<file path="config.mk">
export PLATFORM = ihp-sg13g2
export DESIGN_NAME = othello_ray_stepper
export DESIGN_NICKNAME = d
export VERILOG_FILES = /design/src/rtl/othello_pkg.sv /design/src/rtl/othello_ray_stepper.sv
export SDC_FILE = /design/constraint.sdc
export NUM_CORES = 1
export LEC_CHECK = 0
export BUFFER_PORTS_ARGS = -buffer_cell sg13g2_buf_2
export CAP_MARGIN = 20
export CORE_AREA = 25 25 88 91
export DETAILED_ROUTE_END_ITERATION = 12
export DIE_AREA = 0 0 113 116
export PLACE_DENSITY = 0.43
export SYNTH_ARGS = -nofsm -noshare
export SYNTH_HDL_FRONTEND = slang
export SYNTH_SLANG_ARGS = --single-unit
</file>
<file path="constraint.sdc">
create_clock -name vclk -period 1.8
set_input_delay 0 -clock vclk [all_inputs]
set_output_delay 0 -clock vclk [all_outputs]
set_load 0.03 [all_outputs]
</file>
<file path="src/rtl/othello_pkg.sv">
// Shared encodings for the Othello move checker: cell values, ray directions,
// per-direction step deltas and the checker FSM state encoding.
// Pure definitions, no logic; imported by the checker and its ray stepper.
package othello_pkg;

    // Board RAM cell encodings; RSVD is read back as if the square were empty
    localparam logic [1:0] CELL_EMPTY = 2'b00;
    localparam logic [1:0] CELL_BLACK = 2'b01;
    localparam logic [1:0] CELL_WHITE = 2'b10;
    localparam logic [1:0] CELL_RSVD  = 2'b11;

    // Direction indices, clockwise from north; bit d of dir_mask maps to index d
    localparam logic [2:0] DIR_N  = 3'd0;
    localparam logic [2:0] DIR_NE = 3'd1;
    localparam logic [2:0] DIR_E  = 3'd2;
    localparam logic [2:0] DIR_SE = 3'd3;
    localparam logic [2:0] DIR_S  = 3'd4;
    localparam logic [2:0] DIR_SW = 3'd5;
    localparam logic [2:0] DIR_W  = 3'd6;
    localparam logic [2:0] DIR_NW = 3'd7;

    typedef enum logic [2:0] {
        S_IDLE,
        S_ORIGIN,
        S_ISSUE,
        S_WAIT,
        S_EVAL,
        S_NEXT_DIR,
        S_DONE
    } state_t;

    // Column delta for a direction, two's complement in 2 bits (-1, 0, +1)
    function automatic logic signed [1:0] dir_dx(input logic [2:0] d);
        case (d)
            DIR_NE, DIR_E, DIR_SE: return 2'sb01;
            DIR_SW, DIR_W, DIR_NW: return 2'sb11;
            default:               return 2'sb00;
        endcase
    endfunction

    // Row delta for a direction; row 0 is the top, so north is -1
    function automatic logic signed [1:0] dir_dy(input logic [2:0] d);
        case (d)
            DIR_N, DIR_NE, DIR_NW: return 2'sb11;
            DIR_SE, DIR_S, DIR_SW: return 2'sb01;
            default:               return 2'sb00;
        endcase
    endfunction

endpackage

</file>
<file path="src/rtl/othello_ray_stepper.sv">
// Purpose: advance a board position one square along direction dir and flag off-board.
// Latency: combinational. Backpressure: none, pure function of its inputs.
// Ports: pos_x/pos_y signed position in, dir direction index in,
//        next_x/next_y stepped position, off_board (stepped square outside board), addr RAM address of it.
module othello_ray_stepper
    import othello_pkg::*;
#(
    parameter int BOARD_DIM = 8,
    parameter int COORD_W   = 4,
    parameter int ADDR_W    = 8
) (
    input  logic signed [COORD_W:0] pos_x,
    input  logic signed [COORD_W:0] pos_y,
    input  logic [2:0]              dir,
    output logic signed [COORD_W:0] next_x,
    output logic signed [COORD_W:0] next_y,
    output logic                    off_board,
    output logic [ADDR_W-1:0]       addr
);

    localparam logic signed [COORD_W:0] DIM_S = (COORD_W+1)'(BOARD_DIM);

    logic signed [1:0] dx;
    logic signed [1:0] dy;

    always_comb begin
        dx = dir_dx(dir);
        dy = dir_dy(dir);
        // Sign-extend the 2-bit deltas to the position width
        next_x = pos_x + {{(COORD_W-1){dx[1]}}, dx};
        next_y = pos_y + {{(COORD_W-1){dy[1]}}, dy};
        // Bounds are tested per axis so a ray can never wrap onto the next row
        off_board = next_x[COORD_W] | next_y[COORD_W] |
                    (next_x >= DIM_S) | (next_y >= DIM_S);
        // Only meaningful when off_board is clear
        addr = ADDR_W'(next_y[COORD_W-1:0]) * ADDR_W'(BOARD_DIM) +
               ADDR_W'(next_x[COORD_W-1:0]);
    end

endmodule

</file>
==> results by stage, run 1 <==
Synthesis:
- After synthesis, the largest family of logic cells by area is simple AND/OR/NAND/NOR gates.
- The mux contribution to synthesized area is between 10% and 20%.
- The area share of and/or/nand/nor cells after synthesis is about a third.
- The post-synthesis cell type count is 22.
- Synthesis produced a netlist whose cell count is 57.
- Of the post-synthesis cell area, the dominant cell type holds between 15 and 20%.
- The synthesized netlist devotes approximately 33% of its cell area to XOR and XNOR gates.
- Each instance of the synthesized netlist takes up on average 12.3 um2.
- The area of the mapped netlist is ~700 um2.
- The synthesized netlist net count is 70.
- By area the synthesized netlist is led by sg13g2_xnor2_1, sg13g2_xor2_1, sg13g2_mux2_1, sg13g2_buf_16, sg13g2_nor2_1.
- The synthesized design spends more area on one cell type than any other, namely sg13g2_xnor2_1.
- Sorting the synthesized cells by how often they occur yields sg13g2_xnor2_1, sg13g2_xor2_1, sg13g2_nor2_1.
- The number of warnings reported in the yosys synthesis log is 0.
- Of the synthesized area, sequential elements account for 0%.
- The compound-gate portion of the synthesized area is approximately 11%.

Placed design:
- The congestion estimate from routability-driven global placement came to 0.524.
- The count of buffers added on input and output ports is 32.
- The half-perimeter wire length of the detailed placement result is around 1.9 mm.
- In this run the cell area measured after placement is a little over 900 um2.

Min path:
- The path category of the worst min-delay check is input port to output pin.
- In this run the most critical hold path is launched from pos_x[4].
- The hold-critical path depth is 3.
- The path with the worst hold slack has its endpoint at next_x[4].

Route:
- After detailed routing, the average wire length per cell comes to 24.1 um.
- Detailed routing inserted a total of ~440 vias.
- The total wire length after detailed routing is ~2.1 mm.
- The first routing iteration left 29 violations.
- After detailed routing, the number of vias per cell comes to between 5 and 6.
- The first detailed-routing pass took 4 iterations.
- The count of nets left with antenna violations once routing finished came out at 0.
- For this run, design rule violations remaining after detail routing come to 0.

Timing:
- The count of endpoints failing setup in the final report is 0.
- The final hold violation count is 0.
- Headroom to the max-slew limit came out at just over 90%.
- In the final timing run, aggregate negative setup slack is 0 ns.
- Derived from the worst setup path, the maximum achievable clock frequency is 805 MHz.
- For the finished layout, the period the worst path requires is approximately 1.2 ns.
- The max-fanout violation count is 0.
- The max-slew violation count is 0.
- The transition time at the pin with the least slew margin is approximately 0.23 ns.
- Setup repair after global routing left no endpoint under its margin.
- The part of the cycle the worst path needs is 69.0%.

Critical path:
- Along the worst path, the maximum fanout reaches 6.
- At the worst endpoint, the required time is roughly 1.8 ns.
- The worst setup path is captured at an output pin.
- The category of the critical setup timing path is input port to output pin.
- The element type at the critical path start is an input port.
- Data arrives at the worst endpoint at ~1.2 ns.

Pwr:
- The maximum vdd drop is 0.796 mV.
- Summing internal, switching and leakage power gives 161 uW.
- Per report_power, the Combinational row totals 161 uW.
- The power density over cell area is between 150 and 200 nW/um2.
- Internal power comes to ~61 uW.
- For the sequential group, total power comes out at 0 uW.
- Of the total power, registers draw 0%.
- Summed over all cells, the static leakage comes to around 0.19 uW.
- The net switching power is 100 uW.
- The group that draws the most power in this run is combinational cells.
- The switching share of power is between 60% and 70%.
- Combinational logic burns roughly 100% of the power.

Die:
- The initial core utilization is ~17%.
- The number of top-level design ports is 32.
- Measured along the x axis, the die boundary spans ~110 um.
- The total area inside the core boundary comes to roughly 4000 um2.
- The count of inserted tapcells is 0.
- Measured along the y axis, the die boundary spans roughly 120 um.
- The full die area is roughly 13000 um2.
- The number of standard-cell rows in the floorplan is 17.

Clock network:
- After clock tree synthesis, the repair step resized 0 gates.
- The post-CTS setup repair buffer count is 0.
- The number of hold buffers added after CTS is 0.

Layout:
- The clock buffers instantiated in the layout total 0.
- The finished cells cover roughly 930 um2.
- The final net count is ~100.
- The number of antenna cells inserted is 0.
- The area growth from synthesis to layout is 32.9%.
- In the final layout, flip-flops and latches occupy 0 um2.
- The design has 0 sequential cells.
- Cells with a size suffix above 1 make up 43.0% of the layout.

Global route:
- The number of global-route vias before repair is about 500.
- The initial antenna violation count came to 0.
- The remaining global-route overflow is 0.
- Entering global routing, the biggest net connects 7 pins.
- The global-route wire length before repair is roughly 3.4 mm.
- The overall fraction of global-route tracks in use is around 2.2%.

Run status:
- The flow ran to the end, and the final reports show no timing, DRC or antenna violations.

Job:
- The tool flagged a number of max-cap violations equal to 0.
## per-layer routing
| layer | routed length (um) | part of all wire, % | global-route usage (%) |
|---|---|---|---|
| Metal5 | 0 | 0 | 0 |
| Metal4 | 0 | 0 | 0 |
| Metal3 | 914 | 44 | 3.50 |
| Metal2 | 1160 | 56 | 5.66 |
## critical path, stage by stage
cell and delay, ns:
sg13g2_buf_2 0.10, sg13g2_buf_1 0.15, sg13g2_nand3b_1 0.18, sg13g2_a21oi_2 0.12, sg13g2_xor2_1 0.24, sg13g2_nand4_1 0.20, sg13g2_xnor2_1 0.14, sg13g2_buf_2 0.12
## through the flow
stage	hold slack, ns	setup slack [ns]	cells	util (%)
finish	0.252	0.558	86	23.2
global route	0.279	0.383	86	23.2
CTS	0.250	0.533	86	23.2
detailed placement	0.248	0.542	86	23.2
global placement	0.246	0.577	86	23.2
floorplan	0.157	0.629	57	-
## power by group through the flow
stage               registers, uW  clock network, uW  logic, uW
floorplan                       0                  0        108
global placement                0                  0        164
detailed placement              0                  0        164
CTS                             0                  0        165
global route                    0                  0        176
## kinds of logic after synthesis
group                  after synthesis
multiplexers                         4
XOR/XNOR                            16
AO/OA/AOI/OAI                        7
buffers and inverters                5
AND/OR/NAND/NOR                     25
## layout by cell type, fill, tap and decap left out
cell type,synthesis,layout
sg13g2_buf_2,0,32
sg13g2_xor2_1,8,8
sg13g2_xnor2_1,8,8
sg13g2_nor2_1,6,6
sg13g2_mux2_1,4,4
sg13g2_a21oi_1,4,4
sg13g2_nand4_1,3,3
sg13g2_a21oi_2,2,2
sg13g2_and2_1,2,2
sg13g2_nand2_1,2,2
sg13g2_nor3_1,2,2
sg13g2_nor2b_1,2,2
sg13g2_nand3_1,2,2
sg13g2_nor2_2,1,1
sg13g2_nand3b_1,1,1
sg13g2_inv_8,1,1
sg13g2_and2_2,1,1
sg13g2_nand2b_1,1,1
sg13g2_or4_1,1,1
sg13g2_a22oi_1,1,1
sg13g2_or3_1,1,1
sg13g2_buf_1,3,1
## final cells by class
cell class                      instances  area, um2
Multi-Input combinational cell         52        615
Inverter                                1       18.1
Timing Repair Buffer                   33        298
Fill cell                             307       3080
## worst max-delay path by stage
stage	cells after the start	slack, ns	to	startpoint
2_1_floorplan	7	0.63	addr[6]	dir[2]
3_3_place_gp	8	0.58	addr[6]	dir[2]
3_5_place_dp	8	0.54	addr[6]	dir[2]
4_1_cts	8	0.53	addr[6]	dir[2]
5_1_grt	8	0.38	addr[6]	dir[2]
6_report	8	0.56	addr[6]	dir[2]
Note: power is estimated with default switching activity, not from simulation.
==> run 2, diff against run 1 <==
--- a/config.mk
+++ b/config.mk
@@ -5,12 +5,13 @@
 export SDC_FILE = /design/constraint.sdc
 export NUM_CORES = 1
 export LEC_CHECK = 0
+export ABC_AREA = 1
 export BUFFER_PORTS_ARGS = -buffer_cell sg13g2_buf_2
 export CAP_MARGIN = 20
 export CORE_AREA = 25 25 88 91
 export DETAILED_ROUTE_END_ITERATION = 12
 export DIE_AREA = 0 0 113 116
-export PLACE_DENSITY = 0.43
+export PLACE_DENSITY = 0.48
 export SYNTH_ARGS = -nofsm -noshare
 export SYNTH_HDL_FRONTEND = slang
 export SYNTH_SLANG_ARGS = --single-unit
==> constraint.sdc (replaced) <==
create_clock -name vclk -period 1.08
set_input_delay 0 -clock vclk [all_inputs]
set_output_delay 0 -clock vclk [all_outputs]
set_load 0.03 [all_outputs]
==> results by stage, run 2 <==
Run status:
- The run finished with clean final reports.

Pwr:
- The combinational power came to 453 uW (+180%).
- Sequential cells consume a total of 0 uW.
- The switching share of power is 59.0% (-3.0 points).
- The power consumption came to 453 uW (+180%).
- The part of the total power dissipated in sequential elements came to 0% (unchanged).
- The internal portion of total power is 185 uW (+200%).
- The combinational share of power is 100.0% (about the same).
- The net switching power is 267 uW (+170%).
- The leakage power of the design came to 0.173 uW (-11%).
- The power group with the largest share is combinational cells.
- The power density over cell area is 334 nW/um2 (+93%).
- The maximum vdd drop is 3.45 mV (+330%).

Layout:
- The share of cells above drive strength 1 is 45.5% (+2.4 points).
- The post-layout instance area is 1350 um2 (+45%).
- The area of combinational cells with multiple inputs is 722 um2 (+17%).
- The layout sequential cell count was 0 (unchanged).
- The most frequent standard cell in the layout excluding fill and tap cells is sg13g2_buf_2.
- The area occupied by registers is 0 um2 (unchanged).
- The final net count is 147 (+46%).
- The number of fill cells in the layout is 299 (-2.6%).
- The number of antenna cells inserted was 0 (unchanged).
- The number of clock buffer instances in the layout is 0 (unchanged).
- The top cell types in the final layout, fill and taps aside, are sg13g2_buf_2, sg13g2_nand2_1, sg13g2_inv_1.
- Compared with the post-synthesis result, the final layout area differs by 65.8%.

Synthesis:
- The fraction of synthesized cell area taken by the top area cell type came to 17.8% (+1.2 points).
- Counting instances in the post-synthesis netlist gives the leading cell types as sg13g2_nand2_1, sg13g2_inv_1, sg13g2_nand3_1, sg13g2_nor2_1, sg13g2_xnor2_1.
- The dominant cell by count in the synthesized netlist is sg13g2_nand2_1.
- The area of the mapped netlist is 816 um2 (+17%).
- The cell taking the most area after synthesis is sg13g2_nand2_1.
- Ranked by total cell area, the synthesized netlist is headed by sg13g2_nand2_1, sg13g2_xnor2_1, sg13g2_inv_1, sg13g2_nand3_1, sg13g2_xor2_1.
- The synthesized netlist net count was 103 (+47%).
- The post-synthesis cell type count is 19 (-14%).
- The number of warnings reported in the yosys synthesis log came to 0 (unchanged).
- The synthesized instance count is 90 (+58%).
- The mean post-synth cell area is 9.07 um2 (-26%).
- The sequential area share after synthesis is 0% (unchanged).

Timing:
- The part of the cycle the worst path needs is 92.6%.
- Setup repair after global routing could not meet its margin everywhere.
- The final critical-path required period is 1.00 ns.
- The transition time at the pin with the least slew margin was 0.205 ns (-0.0208 ns).
- The worst slew slack as a fraction of its limit is 91.8% (+0.83 points).
- The max-fanout violation count is 0 (unchanged).
- The upper clock frequency limit is around 1000 MHz.
- The max-slew violation count is 0 (unchanged).
- The final hold violation count was 0 (unchanged).
- The count of endpoints failing setup in the final report is 0 (unchanged).

Global route:
- The overall fraction of global-route tracks in use is 2.50% (+0.26 points).
- The maximum number of pins on one net before global-route repair is 6 (-1).
- The remaining global-route overflow is 0 (unchanged).
- The number of global-route vias before repair is 605 (+17%).
- The global-route wire length before repair was 3.72 mm (+10%).
- The initial antenna violation count is 0 (unchanged).

Die:
- The vertical die dimension is 116 um (unchanged).
- The placeable core region is 4010 um2 (unchanged).
- The horizontal die dimension is 113 um (unchanged).
- The full die area is 13100 um2 (unchanged).
- The number of top-level design ports is 32 (unchanged).
- The number of standard-cell rows in the floorplan is 17 (unchanged).
- The initial core utilization is 20.4% (+2.9 points).
- The count of inserted tapcells is 0 (unchanged).

Placed design:
- The final estimated routing congestion in global placement came to 0.509 (-3.0%).
- The half-perimeter wire length of the detailed placement result was 2.26 mm (+19%).
- The number of buffers added on ports was 32 (unchanged).
- The cell area reported after detailed placement is 1130 um2 (+21%).

Route:
- The detail-routed via count per cell was 4.77 (-7.1%).
- The via count is 629 (+43%).
- The wire length per cell is 19.6 um (-19%).
- The total wire length after detailed routing came to 2.58 mm (+25%).
- Routed signal wires occupy layers up through Metal4.
- The Metal3 wirelength from detailed routing came to 1.08 mm (+18%).
- The number of search-and-repair iterations in the first detailed-routing pass came to 4 (unchanged).
- The residual DRC count is 0 (unchanged).
- The wire length on Metal4 is 27 um (+27 um).
- The number of antenna-violating nets in the routed design is 0 (unchanged).
- The sum of routed wire segments on Metal2 is 1.48 mm (+28%).
- The number of DRC markers after the initial detailed-route iteration is 40 (+38%).

Critical path:
- The data required time at the worst endpoint is 1.08 ns (-0.72 ns).
- The worst setup path is captured at an output pin.
- The worst endpoint data arrival time was 1.00 ns (-0.24 ns).
- The largest fanout on the critical path came to 4 (-2).
- The category of the critical setup timing path is input port to output pin.
- The element type at the critical path start is an input port.

Job:
- The number of max-cap violations was 0 (unchanged).

Min path:
- The path category of the worst min-delay check is input port to output pin.
## run 2: critical path, stage by stage
cell and delay, ns:
sg13g2_buf_16 0.05, sg13g2_inv_8 0.02, sg13g2_o21ai_1 0.14, sg13g2_nand3_1 0.17
sg13g2_nand2_1 0.09, sg13g2_xor2_1 0.16, sg13g2_nand3_1 0.15, sg13g2_nand2_1 0.08
sg13g2_nand2_2 0.06, sg13g2_buf_8 0.09
## run 2: final cells by class
| class | instances | area share, % |
|---|---|---|
| inverter | 17 | 8.45 |
| multi-input combinational | 70 | 53.4 |
| timing repair buffer | 45 | 38.2 |
## run 2: per-layer routing
metal / global-route usage [%] / vias to the layer above
Metal3: 3.81 / 7
Metal4: 0 / 0
Metal1: - / 352
Metal5: 0 / -
Metal2: 6.43 / 270
## run 2: logic make-up (layout without fill, tap and decap cells)
logic type             count (synthesis)  count (layout)  synth area share (%)
buffers and inverters                 20              62                  16.4
XOR/XNOR                              12              12                  21.3
AO/OA/AOI/OAI                          7               7                  9.11
AND/OR/NAND/NOR                       51              51                  53.1
## run 2: metrics by stage
step           instances  setup WS (ns)  utilization (%)  setup TNS, ns  hold slack (ns)
2_1_floorplan         90        0.00861                -              0            0.158
3_3_place_gp         124         0.0138             28.1              0            0.266
3_5_place_dp         124       0.000143             28.1              0            0.265
4_1_cts              124       0.000631             28.1              0            0.267
5_1_grt              132        -0.0462             33.8        -0.0968            0.284
6_report             132         0.0800             33.8              0            0.257
## run 2: path summary, 6_finish.rpt
path / from / endpoint / depth (start not counted)
worst max-delay path: dir[0] / addr[6] / 10
worst min-delay path: pos_x[0] / next_x[0] / 3
## run 2: timing repair
item	CTS	global route
setup buffers	0	8
gates resized for setup	0	24
endpoints found under the setup margin	0	7
hold buffers	0	0
## run 2: power groups by stage
stage,logic (uW),clock network (uW),registers [uW]
floorplan,261,0,0
global placement,403,0,0
detailed placement,403,0,0
CTS,404,0,0
global route,488,0,0
==> run 3, diff against run 2 <==
--- a/config.mk
+++ b/config.mk
@@ -6,12 +6,14 @@
 export NUM_CORES = 1
 export LEC_CHECK = 0
 export ABC_AREA = 1
-export BUFFER_PORTS_ARGS = -buffer_cell sg13g2_buf_2
+export ABC_CLOCK_PERIOD_IN_PS = 1080
 export CAP_MARGIN = 20
 export CORE_AREA = 25 25 88 91
 export DETAILED_ROUTE_END_ITERATION = 12
 export DIE_AREA = 0 0 113 116
-export PLACE_DENSITY = 0.48
+export DONT_BUFFER_PORTS = 1
+export PLACE_DENSITY = 0.37
+export REMOVE_ABC_BUFFERS = 1
 export SYNTH_ARGS = -nofsm -noshare
 export SYNTH_HDL_FRONTEND = slang
 export SYNTH_SLANG_ARGS = --single-unit
==> results by stage, run 3 (synthesis results as in run 2) <==
Layout:
- The number of fill cells in the layout is 303 (+1.3%).
- The final net count came to 117 (-20%).
- The relative area change from synthesis to final layout is 14.9%.
- The layout sequential cell count is 0 (unchanged).
- The most frequent standard cell in the layout excluding fill and tap cells is sg13g2_nand2_1.
- The library cells used most frequently in the layout, excluding fill and tap cells, are sg13g2_nand2_1, sg13g2_inv_1, sg13g2_buf_1.
- The share of cells above drive strength 1 is 19.6% (-26 points).
- The number of clock buffer instances in the layout is 0 (unchanged).
- The number of antenna cells inserted is 0 (unchanged).
- The area occupied by registers is 0 um2 (unchanged).

Pwr:
- The switching share of power is 67.1% (+8.1 points).
- The power density over cell area is 366 nW/um2 (+9.4%).
- The power group with the largest share is combinational cells.
- The net switching power was 230 uW (-14%).
- The combinational power is 343 uW (-24%).
- The part of the total power dissipated in sequential elements came to 0% (unchanged).
- The leakage power of the design is 0.194 uW (+12%).
- The combinational share of power is 99.9% (about the same).
- The maximum vdd drop is 1.61 mV (-53%).
- For the sequential group, total power comes out at 0 uW.
- The internal portion of total power is 113 uW (-39%).

Route:
- The total wire length after detailed routing is 2.12 mm (-18%).
- The number of DRC markers after the initial detailed-route iteration was 9 (-78%).
- The number of search-and-repair iterations in the first detailed-routing pass is 4 (unchanged).
- The via count is 482 (-23%).
- The detail-routed via count per cell is 4.73 (-0.83%).
- The wire length per cell came to 20.8 um (+6.3%).
- The residual DRC count was 0 (unchanged).
- The number of antenna-violating nets in the routed design is 0 (unchanged).

Timing:
- The final hold violation count was 0 (unchanged).
- The max-fanout violation count is 0 (unchanged).
- The total negative slack for setup checks is 0 ns (unchanged).
- The upper clock frequency limit is 1040 MHz (+3.5%).
- The final critical-path required period is 0.966 ns (-0.0342 ns).
- The worst path setup slack after routing is 0.114 ns (+0.0342 ns).
- Setup repair after global routing left no endpoint under its margin.
- The transition time at the pin with the least slew margin was 0.307 ns (+0.102 ns).
- The part of the cycle the worst path needs is 89.4% (-3.2 points).
- The max-slew violation count is 0 (unchanged).
- The count of endpoints failing setup in the final report is 0 (unchanged).
- The worst slew slack as a fraction of its limit was 87.8% (-4.1 points).

Placed design:
- The worst setup slack before clock tree synthesis came to 0.113 ns (+0.113 ns).
- The final estimated routing congestion in global placement is 0.495 (-2.6%).
- The half-perimeter wire length of the detailed placement result was 2.01 mm (-11%).
- The number of buffers added on ports came to 0 (-100%).

Min path:
- The worst hold path terminates at next_y[4].
- The worst min-delay path startpoint is pos_y[4].
- The hold-critical path depth is 2 (-1).
- In this run the worst hold path is classified as input port to output pin.

Die:
- The full die area is 13100 um2 (unchanged).
- The horizontal die dimension is 113 um (unchanged).
- The number of top-level design ports is 32 (unchanged).
- The initial core utilization was 20.4% (unchanged).
- The placeable core region came to 4010 um2 (unchanged).
- The number of standard-cell rows in the floorplan is 17 (unchanged).
- The count of inserted tapcells is 0 (unchanged).
- The vertical die dimension came to 116 um (unchanged).

Synthesis:
- The number of warnings reported in the yosys synthesis log came to 1 (+1).

Global route:
- The remaining global-route overflow is 0 (unchanged).
- The global-route wire length before repair is 3.23 mm (-13%).
- The overall fraction of global-route tracks in use is 2.18% (-0.32 points).
- The initial antenna violation count is 0 (unchanged).
- The number of global-route vias before repair came to 502 (-17%).
- The maximum number of pins on one net before global-route repair came to 7 (+1).

Clock network:
- The count of instances resized after the clock tree is built was 0 (unchanged).
- The post-CTS setup repair buffer count is 0 (unchanged).
- The number of hold buffers added after CTS is 0 (unchanged).

Job:
- The number of max-cap violations was 0 (unchanged).

Run status:
- The run finished with clean final reports.

Critical path:
- The data required time at the worst endpoint was 1.08 ns (about the same).
- The critical path capture point type is an output pin.
- The family with the most delay on the worst path is simple AND/OR/NAND/NOR gates.
- The maximum cell stage delay along the critical path was 0.17 ns (about the same).
- The category of the critical setup timing path is input port to output pin.
- The largest fanout on the critical path came to 6 (+2).
- By instance count, the cell type seen most on the critical path is sg13g2_nand2_1.
- Walking the worst path, the cells encountered are inv_4, o21ai_1, nand2_2, nand2b_1, nand2_1, xor2_1, nand3_1, nand2_1, nand2_1, buf_4.
- The buffer and inverter count on the worst path is 2 (-1).
- The slowest stage cell on the critical path is sg13g2_xor2_1.
- STA classifies the critical path startpoint as an input port.
- The worst endpoint data arrival time is 0.97 ns (-0.03 ns).
-- run 3: stage by stage --
stage	cell area, um2	utilization [%]	power (uW)	std cells	hold slack [ns]
final	938	23.4	343	102	0.187
after CTS	938	23.4	352	102	0.196
after floorplan	795	-	252	87	0.169
after global routing	938	23.4	379	102	0.219
after global placement	938	23.4	351	102	0.200
after detailed placement	938	23.4	352	102	0.196
-- run 3: area by class of cell --
type,instances,area [um2],area share [%]
multi-input cells,70,682,72.7
inverters,17,112,12.0
repair buffers,15,143,15.3
-- run 3: worst max path at each step --
stage,slack [ns],depth (start not counted),endpoint,startpoint
after global routing,0.004,10,addr[6],dir[1]
after CTS,0.11,10,addr[6],dir[1]
after detailed placement,0.11,10,addr[6],dir[1]
final,0.11,10,addr[6],dir[1]
after global placement,0.13,8,addr[5],dir[1]
after floorplan,-0.04,8,addr[7],dir[1]
-- run 3: per-layer routing --
metal / share of wire, % / vias to the layer above / wire (um) / global-route usage (%)
Metal5: 0 / - / 0 / 0
Metal2: 58 / 188 / 1230 / 5.63
Metal4: 0.19 / 0 / 4 / 0
Metal1: - / 292 / - / -
Metal3: 42 / 2 / 885 / 3.30
-- run 3: power by group through the flow --
stage / registers, uW / logic [uW] / clock network [uW]
global placement: 0 / 351 / 0
global route: 0 / 379 / 0
CTS: 0 / 352 / 0
floorplan: 0 / 252 / 0
detailed placement: 0 / 352 / 0
